==> config.mk <==
export PLATFORM = ihp-sg13g2
export DESIGN_NAME = blink_decoder
export DESIGN_NICKNAME = d
export VERILOG_FILES = /design/src/rtl/blink_pkg.sv /design/src/rtl/blink_decoder_sync_edge.sv /design/src/rtl/blink_decoder.sv
export SDC_FILE = /design/constraint.sdc
export NUM_CORES = 1
export LEC_CHECK = 0
export BUFFER_PORTS_ARGS = -buffer_cell sg13g2_buf_4
export CAP_MARGIN = 0
export CORE_MARGIN = 24
export CORE_UTILIZATION = 57
export CTS_CLUSTER_DIAMETER = 120
export DETAILED_ROUTE_END_ITERATION = 12
export PLACE_DENSITY = 0.77
export SETUP_SLACK_MARGIN = 0.1
export SLEW_MARGIN = 0
export SYNTH_ARGS = -nofsm -noshare
export SYNTH_HDL_FRONTEND = slang
export SYNTH_SLANG_ARGS = --single-unit
==> constraint.sdc <==
create_clock -name clk -period 1.9 [get_ports clk]
set_input_delay 0.19 -clock clk [delete_from_list [all_inputs] [get_ports clk]]
set_output_delay 0.19 -clock clk [all_outputs]
set_load 0.01 [all_outputs]
==> src/rtl/blink_pkg.sv <==
// Shared timing constants and FSM state type for the blinker / blink_decoder pair.
// Both ends import this package so pulse and gap timing agree.
package blink_pkg;

  localparam int unsigned DEF_CNT_W       = 16;
  localparam int unsigned DEF_MIN_PULSE   = 4;
  localparam int unsigned DEF_LONG_THRESH = 1000;
  localparam int unsigned DEF_GAP_THRESH  = 3000;
  localparam int unsigned DEF_SYM_BITS    = 7;

  // Width of the pulse-count field reported with each symbol.
  localparam int unsigned LEN_W = 3;

  typedef enum logic [1:0] {
    ST_IDLE = 2'd0,
    ST_HIGH = 2'd1,
    ST_LOW  = 2'd2
  } state_e;

endpackage

==> src/rtl/blink_decoder_sync_edge.sv <==
// sync_edge: two-flop synchronizer for an asynchronous line plus an edge
// register on the synchronized level.
//   clk, rst_n : clock, asynchronous active-low reset
//   blink_in   : asynchronous input line
//   lvl        : synchronized level
//   rise, fall : one-cycle strobes on level changes of lvl
module sync_edge (
  input  logic clk,
  input  logic rst_n,
  input  logic blink_in,
  output logic lvl,
  output logic rise,
  output logic fall
);

  logic meta_q, meta_d;
  logic lvl_q,  lvl_d;
  logic prev_q, prev_d;

  always_comb begin
    meta_d = blink_in;
    lvl_d  = meta_q;
    prev_d = lvl_q;
  end

  always_ff @(posedge clk or negedge rst_n) begin
    if (!rst_n) begin
      meta_q <= 1'b0;
      lvl_q  <= 1'b0;
      prev_q <= 1'b0;
    end else begin
      meta_q <= meta_d;
      lvl_q  <= lvl_d;
      prev_q <= prev_d;
    end
  end

  assign lvl  = lvl_q;
  assign rise = lvl_q & ~prev_q;
  assign fall = ~lvl_q & prev_q;

endmodule

==> src/rtl/blink_decoder.sv <==
// blink_decoder: measures high pulses and the gaps after them on a blinking
// input, classifies accepted pulses as short (0) or long (1), gathers them
// into a symbol and presents it with a one-cycle strobe once the line has
// been low for GAP_THRESH cycles.
//   clk, rst_n : clock, asynchronous active-low reset
//   blink_in   : asynchronous blink line
//   sym_data   : last completed symbol, newest pulse in bit 0
//   sym_len    : number of pulses in sym_data
//   sym_valid  : one-cycle strobe when sym_data/sym_len/sym_ovf update
//   sym_ovf    : last symbol had more than SYM_BITS pulses
//   last_width : width of the most recent accepted pulse
module blink_decoder
  import blink_pkg::*;
#(
  parameter int unsigned CNT_W       = DEF_CNT_W,
  parameter int unsigned MIN_PULSE   = DEF_MIN_PULSE,
  parameter int unsigned LONG_THRESH = DEF_LONG_THRESH,
  parameter int unsigned GAP_THRESH  = DEF_GAP_THRESH,
  parameter int unsigned SYM_BITS    = DEF_SYM_BITS
) (
  input  logic                clk,
  input  logic                rst_n,
  input  logic                blink_in,
  output logic [SYM_BITS-1:0] sym_data,
  output logic [LEN_W-1:0]    sym_len,
  output logic                sym_valid,
  output logic                sym_ovf,
  output logic [CNT_W-1:0]    last_width
);

  logic lvl, rise, fall;

  sync_edge u_sync_edge (
    .clk      (clk),
    .rst_n    (rst_n),
    .blink_in (blink_in),
    .lvl      (lvl),
    .rise     (rise),
    .fall     (fall)
  );

  state_e              state_q,      state_d;
  logic [CNT_W-1:0]    width_q,      width_d;
  logic [CNT_W-1:0]    gap_q,        gap_d;
  logic [SYM_BITS-1:0] shreg_q,      shreg_d;
  logic [LEN_W-1:0]    cnt_q,        cnt_d;
  logic                ovf_q,        ovf_d;
  logic [SYM_BITS-1:0] sym_data_q,   sym_data_d;
  logic [LEN_W-1:0]    sym_len_q,    sym_len_d;
  logic                sym_valid_q,  sym_valid_d;
  logic                sym_ovf_q,    sym_ovf_d;
  logic [CNT_W-1:0]    last_width_q, last_width_d;
  logic                long_bit;

  always_comb begin
    state_d      = state_q;
    width_d      = width_q;
    gap_d        = gap_q;
    shreg_d      = shreg_q;
    cnt_d        = cnt_q;
    ovf_d        = ovf_q;
    sym_data_d   = sym_data_q;
    sym_len_d    = sym_len_q;
    sym_valid_d  = 1'b0;
    sym_ovf_d    = sym_ovf_q;
    last_width_d = last_width_q;
    long_bit     = (width_q >= CNT_W'(LONG_THRESH));

    unique case (state_q)
      ST_IDLE: begin
        if (rise) begin
          state_d = ST_HIGH;
          width_d = CNT_W'(1);
        end
      end

      ST_HIGH: begin
        if (fall) begin
          state_d = ST_LOW;
          gap_d   = CNT_W'(1);
          // Pulses below MIN_PULSE are glitches: no shift, no width report.
          if (width_q >= CNT_W'(MIN_PULSE)) begin
            if (cnt_q < LEN_W'(SYM_BITS)) begin
              shreg_d = {shreg_q[SYM_BITS-2:0], long_bit};
              cnt_d   = cnt_q + LEN_W'(1);
            end else begin
              ovf_d = 1'b1;
            end
            last_width_d = width_q;
          end
        end else if (lvl && (width_q != '1)) begin
          width_d = width_q + CNT_W'(1);
        end
      end

      ST_LOW: begin
        // Emit is checked before rise so a rise landing on the closing
        // cycle is swallowed and the FSM waits for the following rise.
        if (gap_q == CNT_W'(GAP_THRESH)) begin
          state_d = ST_IDLE;
          if (cnt_q != '0) begin
            sym_data_d  = shreg_q;
            sym_len_d   = cnt_q;
            sym_ovf_d   = ovf_q;
            sym_valid_d = 1'b1;
          end
          shreg_d = '0;
          cnt_d   = '0;
          ovf_d   = 1'b0;
        end else if (rise) begin
          state_d = ST_HIGH;
          width_d = CNT_W'(1);
        end else if (!lvl && (gap_q != '1)) begin
          gap_d = gap_q + CNT_W'(1);
        end
      end

      default: state_d = ST_IDLE;
    endcase
  end

  always_ff @(posedge clk or negedge rst_n) begin
    if (!rst_n) begin
      state_q      <= ST_IDLE;
      width_q      <= '0;
      gap_q        <= '0;
      shreg_q      <= '0;
      cnt_q        <= '0;
      ovf_q        <= 1'b0;
      sym_data_q   <= '0;
      sym_len_q    <= '0;
      sym_valid_q  <= 1'b0;
      sym_ovf_q    <= 1'b0;
      last_width_q <= '0;
    end else begin
      state_q      <= state_d;
      width_q      <= width_d;
      gap_q        <= gap_d;
      shreg_q      <= shreg_d;
      cnt_q        <= cnt_d;
      ovf_q        <= ovf_d;
      sym_data_q   <= sym_data_d;
      sym_len_q    <= sym_len_d;
      sym_valid_q  <= sym_valid_d;
      sym_ovf_q    <= sym_ovf_d;
      last_width_q <= last_width_d;
    end
  end

  assign sym_data   = sym_data_q;
  assign sym_len    = sym_len_q;
  assign sym_valid  = sym_valid_q;
  assign sym_ovf    = sym_ovf_q;
  assign last_width = last_width_q;

endmodule

Yosys cells after proc, flatten, opt, wreduce, memory -nomap -nowiden
Cells that the tools add are included.
W data, S select, Z words.
{ "classes": {"add_sub_neg": 3, "mul": 0, "n_div": 0, "magnitude_cmp": 3, "n_eq_ne": 15, "shift": 0, "muxes": 32, "bitwise": 4, "n_reduce_logical": 13} }
{ "ops": {"columns": ["operator", "count"], "rows": [
  ["$mux W16", 8],
  ["$pmux W16 S3", 1],
  ["$add A16 B1 Y16 const B", 2],
  ["$ne A16 B16 Y1 const B", 2],
  ["$pmux W16 S2", 1],
  ["$mux W7", 4],
  ["$ne A2 B2 Y1 const B", 10],
  ["$eq A16 B12 Y1 const B", 1],
  ["$ge A16 B10 Y1 const B", 1],
  ["$ge A16 B3 Y1 const B", 1],
  ["$reduce_and A5 Y1", 3],
  ["$pmux W7 S2", 1],
  ["$mux W3", 4],
  ["$mux W1", 7],
  ["$mux W2", 3],
  ["$pmux W2 S3", 1],
  ["$pmux W3 S2", 1],
  ["$reduce_and A3 Y1", 2],
  ["$reduce_bool A3 Y1", 2],
  ["$reduce_and A4 Y1", 1],
  ["$add A3 B1 Y3 const B", 1],
  ["$lt A3 B3 Y1 const B", 1],
  ["$and A1 B1 Y1", 2],
  ["$eq A2 B1 Y1 const B", 1],
  ["7 further kinds", 9]
]} }
{ "totals": {"ff_bits": 76, "latch_bits": 0, "mem_bits_rw": 0, "romBits": 0, "inputBits": 3, "out_inout_bits": 28, "elab_cells": 84, "memories": 0} }

Logic depth before layout (Yosys ltp)
Gate-level depths: netlist of run 1.
{ "depth": {"depth_word": 6, "ltp_mapped": 9, "mapped_depth_nobuf": 5} }

By module
Synthesis of run 1 repeated with hierarchy kept, for this count alone.
{ "hier_totals": {"cells_unflattened": 413, "area_unflattened_um2": 7088.3} }
{ "by_module_without_submodules": {"columns": ["mod", "instances", "cells_per_inst", "area_per_inst_um2", "seq_area_each_um2"], "rows": [
  ["blink_decoder", 1, 408, 6923.1, 3576.2],
  ["sync_edge", 1, 5, 165.1, 147.0]
]} }

Worst setup path after synthesis of run 1
OpenSTA, ideal clock, no wires.
{ "synth_path": {"path_type": "register to register", "from": "register gap_q[0]", "to": "register sym_data_q[1], in the netlist sym_data[1]", "setup_time_ns": 0.122, "t_arrival_ns": 1.141, "required_ns": 1.778, "path_slack_ns": 0.637, "path_stages_with_launch": 8, "n_path_buf": 2, "synth_period_minus_slack_ns": 1.263, "cell_sequence": "dfrbpq_1 > nor4_2 > nor2b_2 > and4_1 > buf_2 > nor2b_2 > buf_8 > mux2_1"} }
{ "synth_via": {"elab_chain_cells": 2} }
{ "synth_rtl": {"columns": ["element", "line", "text"], "rows": [
  ["from (decl)", "blink_decoder.sv:44", "logic [CNT_W-1:0] gap_q, gap_d;"],
  ["from (signal assigned)", "blink_decoder.sv:138", "gap_q <= gap_d;"],
  ["$eq A16 B12 Y1", "blink_decoder.sv:99", "if (gap_q == CNT_W'(GAP_THRESH)) begin"],
  ["$reduce_and A3 Y1 (no line)", null, null],
  ["to (signal assigned)", "blink_decoder.sv:142", "sym_data_q <= sym_data_d;"],
  ["to (decl)", "blink_decoder.sv:48", "logic [SYM_BITS-1:0] sym_data_q, sym_data_d;"]
]} }
No other way between the ends.
A chain may end at the register's enable or synchronous reset.

Worst setup path in the final report of run 1
{ "layout_path": {"from": "register width_q[9]", "to": "register width_q[8]"} }
{ "layout_via": {"elab_chain_cells": 4} }
{ "layout_rtl": {"columns": ["element", "line", "text"], "rows": [
  ["from (decl)", "blink_decoder.sv:43", "logic [CNT_W-1:0] width_q, width_d;"],
  ["from (signal assigned)", "blink_decoder.sv:137", "width_q <= width_d;"],
  ["$ne A16 B16 Y1", "blink_decoder.sv:91", "end else if (lvl && (width_q != '1)) begin"],
  ["$logic_and A1 B1 Y1", "blink_decoder.sv:91", null],
  ["$ne A2 B2 Y1 (no line)", null, null],
  ["$reduce_and A4 Y1 (no line)", null, null]
]} }
No other way between the ends.

==> results.cfg, run 1 <==
[setup_path]
worst-path-max-fanout = 8
crit_path_end = width_q[8]
startpoint_type = register
cp-end-kind = register
path_class = register to register
required_ns = 2.10
reg2reg_from = width_q[9]
arrival_ns = 1.77
r2r_cells = 6
crit_start = width_q[9]
ff2ff_setup_slack_ns = 0.33
regToRegEndpoint = width_q[8]

[clock_tree]
cts_sinks = 76
clock_latency_ns = 0.34
h-tree-depth = 4
tritoncts.num_buffers = 17
cts_tree = built
path_clk_slew_ns = 0.03
cts_root_buf = buf_4
clockBufferDepth = 2

[synthesis]
syn_nets = 409
synth_area_leaders = dfrbpq_1 53%, o21ai_1 5.7%, mux2_1 5.4%
yosys.area.top_type = dfrbpq_1
yosys_warnings = 1
synth_common_cells = 76 x dfrbpq_1, 44 x o21ai_1, 31 x nand2_1, 30 x inv_1, 25 x nand3_1
synth.distinct_cells = 33
ys_seq_area_share_pct = 52.7
yosysMostFrequentCell = dfrbpq_1
ys.flop_type = dfrbpq_1
syn_area_mm2 = 0.00707
avgSynthCellArea_um2 = 17.4
ys_seq_elements = 76
synth_top_area_share_pct = 52.7
syn_inst = 406

[global_routing]
antenna_found_initial = 0
metal3_usage_pct = 10.4
grt_usage_pct = 6.74
use_metal4_pct = 0
metal2_usage_pct = 17.4
grt_max_degree = 17
busiest_layer = Metal2
globalRouteOverflowTotal = 0
grt_pass1_vias = 3214
grt_pass1_wl_mm = 20.2

[route]
wl_metal2_mm = 6.56
ant_nets = 0
metal4_length_um = 396
wl_per_cell_um = 26.0
first_pass_iters = 4
drc = 0
drtIter0Drc = 242
via_count = 3197
vias_per_cell = 6.77
metal3WireLength_mm = 5.31
routed_wl_mm = 12.3

[power]
clockPowerShare_pct = 25.1
p_per_area_mw_per_mm2 = 530
power_switching_mw = 0.908
power_leakage_nw = 293
vdd_drop_max_mv = 7.12
p_sw_share_pct = 21.7
comb_power_share_pct = 16.0
seqPwrFrac_pct = 58.9
fin_total_pwr_mw = 4.19
internal-power_mw = 3.28

[timing]
finalWorstSetupSlack_ns = 0.326
worst_pin_slew_ns = 0.356
fmax_mhz = 636
drv_fanout = 1
hold_viol_final = 0
fin_tns_setup_ns = 0
max_slew_margin_pct = 85.8
period_needed_ns = 1.57
period_share_pct = 82.8
hold_slack_ns = 0.0699
setup_viol = 0
slew_viol_final = 0
clock_skew_ns = 0.00780
grt_setup_unrepaired = false

[die]
core-area_mm2 = 0.0117
design.portCount = 31
taps = 0
initial_core_util_pct = 60.2
die_area_mm2 = 0.0254
die_x_um = 159
die_h_um = 159
rows = 28

[run_status]
violations = fanout limit
outcome = finished with violations

[run]
max_cap_viol_count = 0

[cells_and_area]
drive_above_1_share_pct = 12.1
final_nets = 473
final_area_mm2 = 0.00790
fin_util_pct = 67.3
antennaDiodeCount = 0
n_fill_cell = 540
fin_cells = 472
areaGrowthSynthToFinish_pct = 11.9

[placed_design]
place.port_buffers = 30
dp_cells = 450
dp_slack_ns = 0.340
hpwl_mm = 9.28
placed_area_mm2 = 0.00747
place.gp.congestion = 0.500

[hold_path]
holdCritPathClass = primary input to async pin
worst min-delay path by stage:
| stage | start | end | slack, ns | depth (start not counted) |
|---|---|---|---|---|
| after floorplan | u_sync_edge.lvl_d | u_sync_edge.lvl | 0.18 | 0 |
| after global placement | u_sync_edge.lvl_d | u_sync_edge.lvl | 0.18 | 0 |
| after detailed placement | u_sync_edge.lvl_d | u_sync_edge.lvl | 0.19 | 0 |
| after CTS | rst_n | gap_q[5] | 0.07 | 1 |
| after global routing | rst_n | gap_q[5] | 0.06 | 1 |
| final | rst_n | gap_q[3] | 0.07 | 1 |
flip-flops by register name, indices dropped and copies added (netlist names), 2 cells and up:
| register | flops |
|---|---|
| sym_len | 3 |
| last_width | 16 |
| shreg_q | 7 |
| state_q | 2 |
| width_q | 16 |
| cnt_q | 3 |
| sym_data | 7 |
| gap_q | 16 |
repair_timing:
action,CTS,global route
setup buffers,0,0
hold buffers,1,0
hold endpoints to repair,1,0
setup endpoints to repair,0,0
resized for setup,0,0
logic make-up after synthesis:
kind of cell,count (synthesis),synth area share (%)
multiplexers,21,5.39
buffers and inverters,52,6.40
flip-flops,76,52.7
AO/OA/AOI/OAI,98,13.8
AND/OR/NAND/NOR,159,21.8
power by group through the flow:
stage                     Sequential [mW]  Combinational [mW]  Clock [mW]
final                                2.47               0.670        1.05
after global routing                 2.48               0.746        1.13
after CTS                            2.47               0.671        1.06
after detailed placement             2.49               0.667           0
after global placement               2.48               0.641           0
after floorplan                      2.46               0.531           0
layout by cell type, fill, tap and decap left out, types with 4 or more instances in the layout:
| master | instances |
|---|---|
| a21o_1 | 7 |
| dfrbpq_1 | 76 |
| nand2_1 | 31 |
| nor4_1 | 7 |
| nor2_1 | 18 |
| and4_1 | 5 |
| nand2b_1 | 7 |
| nor3_1 | 5 |
| nand4_1 | 14 |
| o21ai_1 | 44 |
| inv_1 | 34 |
| nor2b_1 | 8 |
| nand3_1 | 25 |
| buf_4 | 31 |
| nor4_2 | 4 |
| mux2_1 | 21 |
| buf_8 | 16 |
| buf_1 | 36 |
| a22oi_1 | 20 |
| or2_1 | 5 |
| a21oi_1 | 23 |
| and2_1 | 14 |
routing by layer:
| layer | part of all wire (%) | vias to the layer above |
|---|---|---|
| Metal1 | - | 1638 |
| Metal3 | 43 | 82 |
| Metal4 | 3.2 | 0 |
| Metal5 | 0 | - |
| Metal2 | 53 | 1477 |
critical path, stage by stage (launching register included):
cell      delay, ns
dfrbpq_1       0.26
nand4_1        0.28
nor4_2         0.19
a21oi_2        0.18
a21o_1         0.22
buf_1          0.19
o21ai_1        0.12
area by class of cell:
type	count	area (µm²)	share of cell area [%]
Multi-Input combinational cell	278	2890	36.6
Timing Repair Buffer	67	713	9.02
Sequential cell	76	3720	47.1
Clock inverter	4	21.8	0.275
Clock buffer	17	392	4.96
Inverter	30	163	2.07
Power figures use the tool's default switching activity.
==> inputs of run 2 (changes only) <==
- CORE_UTILIZATION: 57 -> 54
- PLACE_DENSITY: 0.77 -> 0.76
- clock period: 1.9 -> 1.4 ns (I/O delays scaled with it)
==> results.cfg, run 2 (synthesized netlist as in run 1, its figures left out) <==
[cells_and_area]
final-seq-area_mm2 = 0.00374
drive_above_1_share_pct = 17.4
n_fill_cell = 612
final_common_cell = dfrbpq_1
final_cell_mix = 69 x dfrbpq_1, 61 x buf_1, 44 x o21ai_1
final_area_mm2 = 0.00836
antennaDiodeCount = 0
multi_input_area_mm2 = 0.00293
final_nets = 518
areaGrowthSynthToFinish_pct = 18.3
fin_cells = 517

[clock_tree]
cts_tree = built
clock_latency_ns = 0.33
cts_root_buf = buf_4
path_clk_slew_ns = 0.03
clockBufferDepth = 2
tritoncts.num_buffers = 17
cts_sinks = 76
h-tree-depth = 4

[placed_design]
place.gp.congestion = 0.497
place.port_buffers = 30
dp_cells = 478
hpwl_mm = 9.41
placed_area_mm2 = 0.00771

[route]
vias_per_cell = 6.51
drtIter0Drc = 220
metal4_length_um = 582
wl_per_cell_um = 24.6
via_count = 3364
drc = 0
metal3WireLength_mm = 5.57
first_pass_iters = 5
routed_wl_mm = 12.7
wl_metal2_mm = 6.54
ant_nets = 0

[global_routing]
grt_pass1_vias = 3228
use_metal4_pct = 0.0687
antenna_found_initial = 0
grt_pass1_wl_mm = 20.3
grt_max_degree = 17
busiest_layer = Metal2
globalRouteOverflowTotal = 0
grt_usage_pct = 6.70
metal3_usage_pct = 10.5
metal2_usage_pct = 16.9

[timing]
period_needed_ns = 1.26
worst_pin_slew_ns = 0.252
setup_viol = 0
fin_tns_setup_ns = 0
hold_viol_final = 0
grt_setup_unrepaired = true
hold_slack_ns = 0.0282
max_slew_margin_pct = 89.9
drv_fanout = 1
period_share_pct = 90.1
clock_skew_ns = 0.00518
slew_viol_final = 0
fmax_mhz = 793

[setup_path]
cp-end-kind = register
critPathSlowestCell = dfrbpq_2
arrival_ns = 1.47
path_class = register to register
required_ns = 1.61
worst-path-max-fanout = 8
r2r_cells = 7
crit_path_max_incr_delay_ns = 0.20
cp_cell_sequence = nor4_2 > nor2b_2 > buf_1 > nand3_1 > a22oi_1 > buf_8 > mux2_1
startpoint_type = register

[die]
initial_core_util_pct = 56.4
rows = 29
die_x_um = 162
die_area_mm2 = 0.0264
die_h_um = 162
core-area_mm2 = 0.0125
design.portCount = 31
taps = 0

[run_status]
violations = fanout limit
outcome = finished with violations

[power]
p_per_area_mw_per_mm2 = 697
vdd_drop_max_mv = 5.56
power_leakage_nw = 311

[hold_path]
holdCritPathClass = primary input to async pin

[run]
max_cap_viol_count = 0
-- run 2: final cells by class --
class                      count  share of cell area, %
sequential                    76                   44.7
clock buffer                  17                   4.69
timing repair buffer         112                   13.3
inverter                      30                   1.95
multi-input combinational    278                   35.1
clock inverter                 4                  0.260
-- run 2: repair_timing --
| item | in CTS | in global routing |
|---|---|---|
| endpoints found under the hold margin | 1 | 0 |
| pin swaps | 1 | 14 |
| endpoints found under the setup margin | 11 | 59 |
| hold buffers | 1 | 0 |
| resized for setup | 0 | 23 |
| setup buffers | 2 | 15 |
-- run 2: power breakdown --
group          internal [mW]  total [mW]  switching (mW)
clock                  0.869        1.43           0.566
combinational          0.458        1.06           0.601
sequential              3.22        3.33           0.118
total                   4.54        5.83            1.28
-- run 2: metrics by stage --
stage / setup slack (ns) / power, mW / utilization, %
2_1_floorplan: 0.137 / 4.06 / -
3_3_place_gp: 0.0901 / 4.29 / 61.6
3_5_place_dp: 0.0312 / 4.33 / 61.6
4_1_cts: 0.108 / 5.78 / 65.1
5_1_grt: 0.0558 / 6.07 / 66.8
6_report: 0.139 / 5.83 / 66.8
-- run 2: path summary, 6_finish.rpt --
check	start	to	slack (ns)
min	rst_n	width_q[14]	0.03
min reg2reg	u_sync_edge.lvl_d	u_sync_edge.lvl	0.19
min in group clk	u_sync_edge.lvl_d	u_sync_edge.lvl	0.19
max reg2reg	gap_q[0]	cnt_q[0]	0.14
max	gap_q[0]	cnt_q[0]	0.14
max in group asynchronous	rst_n	sym_data[5]	0.85
-- run 2: per-layer routing --
layer,vias to the layer above,part of all wire (%)
Metal1,1729,-
Metal2,1521,52
Metal3,112,44
Metal4,2,4.6
Metal5,-,0.016
-- run 2: critical path: cells and delay by family (launching register included) --
| family | cells | cell delay (ns) |
|---|---|---|
| AO/OA/AOI/OAI | 1 | 0.17 |
| buffers and inverters | 2 | 0.24 |
| flip-flops | 1 | 0.20 |
| multiplexers | 1 | 0.16 |
| AND/OR/NAND/NOR | 3 | 0.38 |
==> inputs of run 3 (changes only) <==
- CELL_PAD_IN_SITES_DETAIL_PLACEMENT: not set -> 1
- CELL_PAD_IN_SITES_GLOBAL_PLACEMENT: not set -> 2
- CORE_UTILIZATION: 54 -> 41
- PLACE_DENSITY: 0.76 -> 0.79
- clock period: 1.4 -> 1.3 ns (I/O delays scaled with it)
==> results.cfg, run 3 (synthesized netlist as in run 1, its figures left out) <==
[run_status]
outcome = finished with violations
violations = fanout limit

[timing]
fmax_mhz = 776
drv_fanout = 1
clock_skew_ns = 0.00886
worst_pin_slew_ns = 0.256
setup_viol = 0
slew_viol_final = 0
period_needed_ns = 1.29
max_slew_margin_pct = 89.8
period_share_pct = 99.1
hold_viol_final = 0
grt_setup_unrepaired = true

[clock_tree]
tritoncts.num_buffers = 17
path_clk_slew_ns = 0.04
h-tree-depth = 4
cts_sinks = 76
clock_latency_ns = 0.34
clockBufferDepth = 2
cts_tree = built
cts_root_buf = buf_4

[die]
design.portCount = 31
die_x_um = 179
die_h_um = 179
rows = 34
die_area_mm2 = 0.0321
taps = 0
initial_core_util_pct = 42.0
core-area_mm2 = 0.0168

[route]
first_pass_iters = 4
vias_per_cell = 6.28
routed_wl_mm = 15.5
ant_nets = 0
via_count = 3572
wl_metal2_mm = 8.47
drtIter0Drc = 205
metal4_length_um = 316
drc = 0
metal3WireLength_mm = 6.67
wl_per_cell_um = 27.2

[setup_path]
required_ns = 1.50
arrival_ns = 1.49
startpoint_type = register
cp-end-kind = register
path_class = register to register
worst-path-max-fanout = 6

[cells_and_area]
n_fill_cell = 1123
fin_util_pct = 53.6
final_common_cell = buf_1
areaGrowthSynthToFinish_pct = 27.9
antennaDiodeCount = 0
final_cell_mix = 95 x buf_1, 58 x dfrbpq_1, 44 x o21ai_1
final_nets = 559
fin_cells = 569
drive_above_1_share_pct = 23.2

[global_routing]
antenna_found_initial = 0
globalRouteOverflowTotal = 0
grt_max_degree = 17
grt_usage_pct = 6.43
grt_pass1_vias = 3602
grt_pass1_wl_mm = 23.3

[power]
power_leakage_nw = 490
p_per_area_mw_per_mm2 = 743
vdd_drop_max_mv = 10.4
fin_total_pwr_mw = 6.71

[placed_design]
dp_cells = 485
place.port_buffers = 30
hpwl_mm = 10.9
place.gp.congestion = 0.461

[run]
max_cap_viol_count = 0

[hold_path]
holdCritPathClass = register to register
run 3: cell count changes in the layout (fill, tap and decap cells not counted), moves of 3 or more:
cell      delta
buf_1       +34
buf_8       +11
dfrbpq_1    -11
dfrbpq_2    +11
nand2_1      -6
nand2_2      +6
a21oi_1      -3
a21oi_2      +3
buf_2        +3
buf_4        +3
run 3: layout make-up:
class	count	area [µm²]	area share, %
Sequential cell	76	3760	41.6
Multi-Input combinational cell	278	2990	33.1
Timing Repair Buffer	153	1630	18.0
Clock buffer	28	472	5.22
Inverter	30	165	1.83
Clock inverter	4	21.8	0.241
run 3: path summary, 6_finish.rpt:
kind | startpoint | to | slack (ns) | depth (start not counted)
worst max-delay path | width_q[2] | last_width[2] | 0.01 | 13
worst min-delay path | u_sync_edge.lvl_d | u_sync_edge.lvl | 0.19 | 0
worst max register to register | width_q[2] | last_width[2] | 0.01 | 13
worst min register to register | u_sync_edge.lvl_d | u_sync_edge.lvl | 0.19 | 0
max in group asynchronous | rst_n | state_q[0] | 0.44 | 4
min in group asynchronous | rst_n | shreg_q[6] | 0.37 | 2
run 3: what timing repair did:
item,CTS,global route
endpoints found under the hold margin,2,0
hold buffers,2,0
setup buffers,12,38
endpoints found under the setup margin,57,67
pin swaps,15,42
gates resized for setup,14,44
run 3: report_power, final:
group | switching, mW | total (mW) | internal [mW]
logic | 0.730 | 1.38 | 0.652
registers | 0.133 | 3.60 | 3.47
clock network | 0.694 | 1.73 | 1.03
total | 1.56 | 6.71 | 5.16
run 3: worst max-delay path, cell delays in order (launching register included):
cell	delay, ns
dfrbpq_2	0.22
buf_1	0.09
buf_1	0.06
buf_1	0.07
buf_1	0.07
buf_1	0.08
buf_1	0.08
buf_1	0.08
buf_1	0.07
buf_1	0.07
buf_1	0.06
buf_1	0.08
inv_2	0.03
o21ai_1	0.08
run 3: routing by layer:
layer | track usage (%) | up-vias | part of all wire [%]
Metal1 | - | 1828 | -
Metal2 | 16.5 | 1688 | 55
Metal3 | 9.95 | 56 | 43
Metal4 | 0.0712 | 0 | 2.0
Metal5 | 0 | - | 0
run 3: metrics by stage:
stage               hold slack, ns  area, µm²  worst slack, ns  TNS (ns)
floorplan                    0.162       7080           0.0728         0
CTS                          0.196       8520           0.0763         0
detailed placement           0.186       7860          -0.0697    -0.271
global placement             0.186       7860         -0.00257  -0.00579
finish                       0.194       9030           0.0113         0
global route                 0.201       9030          -0.0676    -0.181
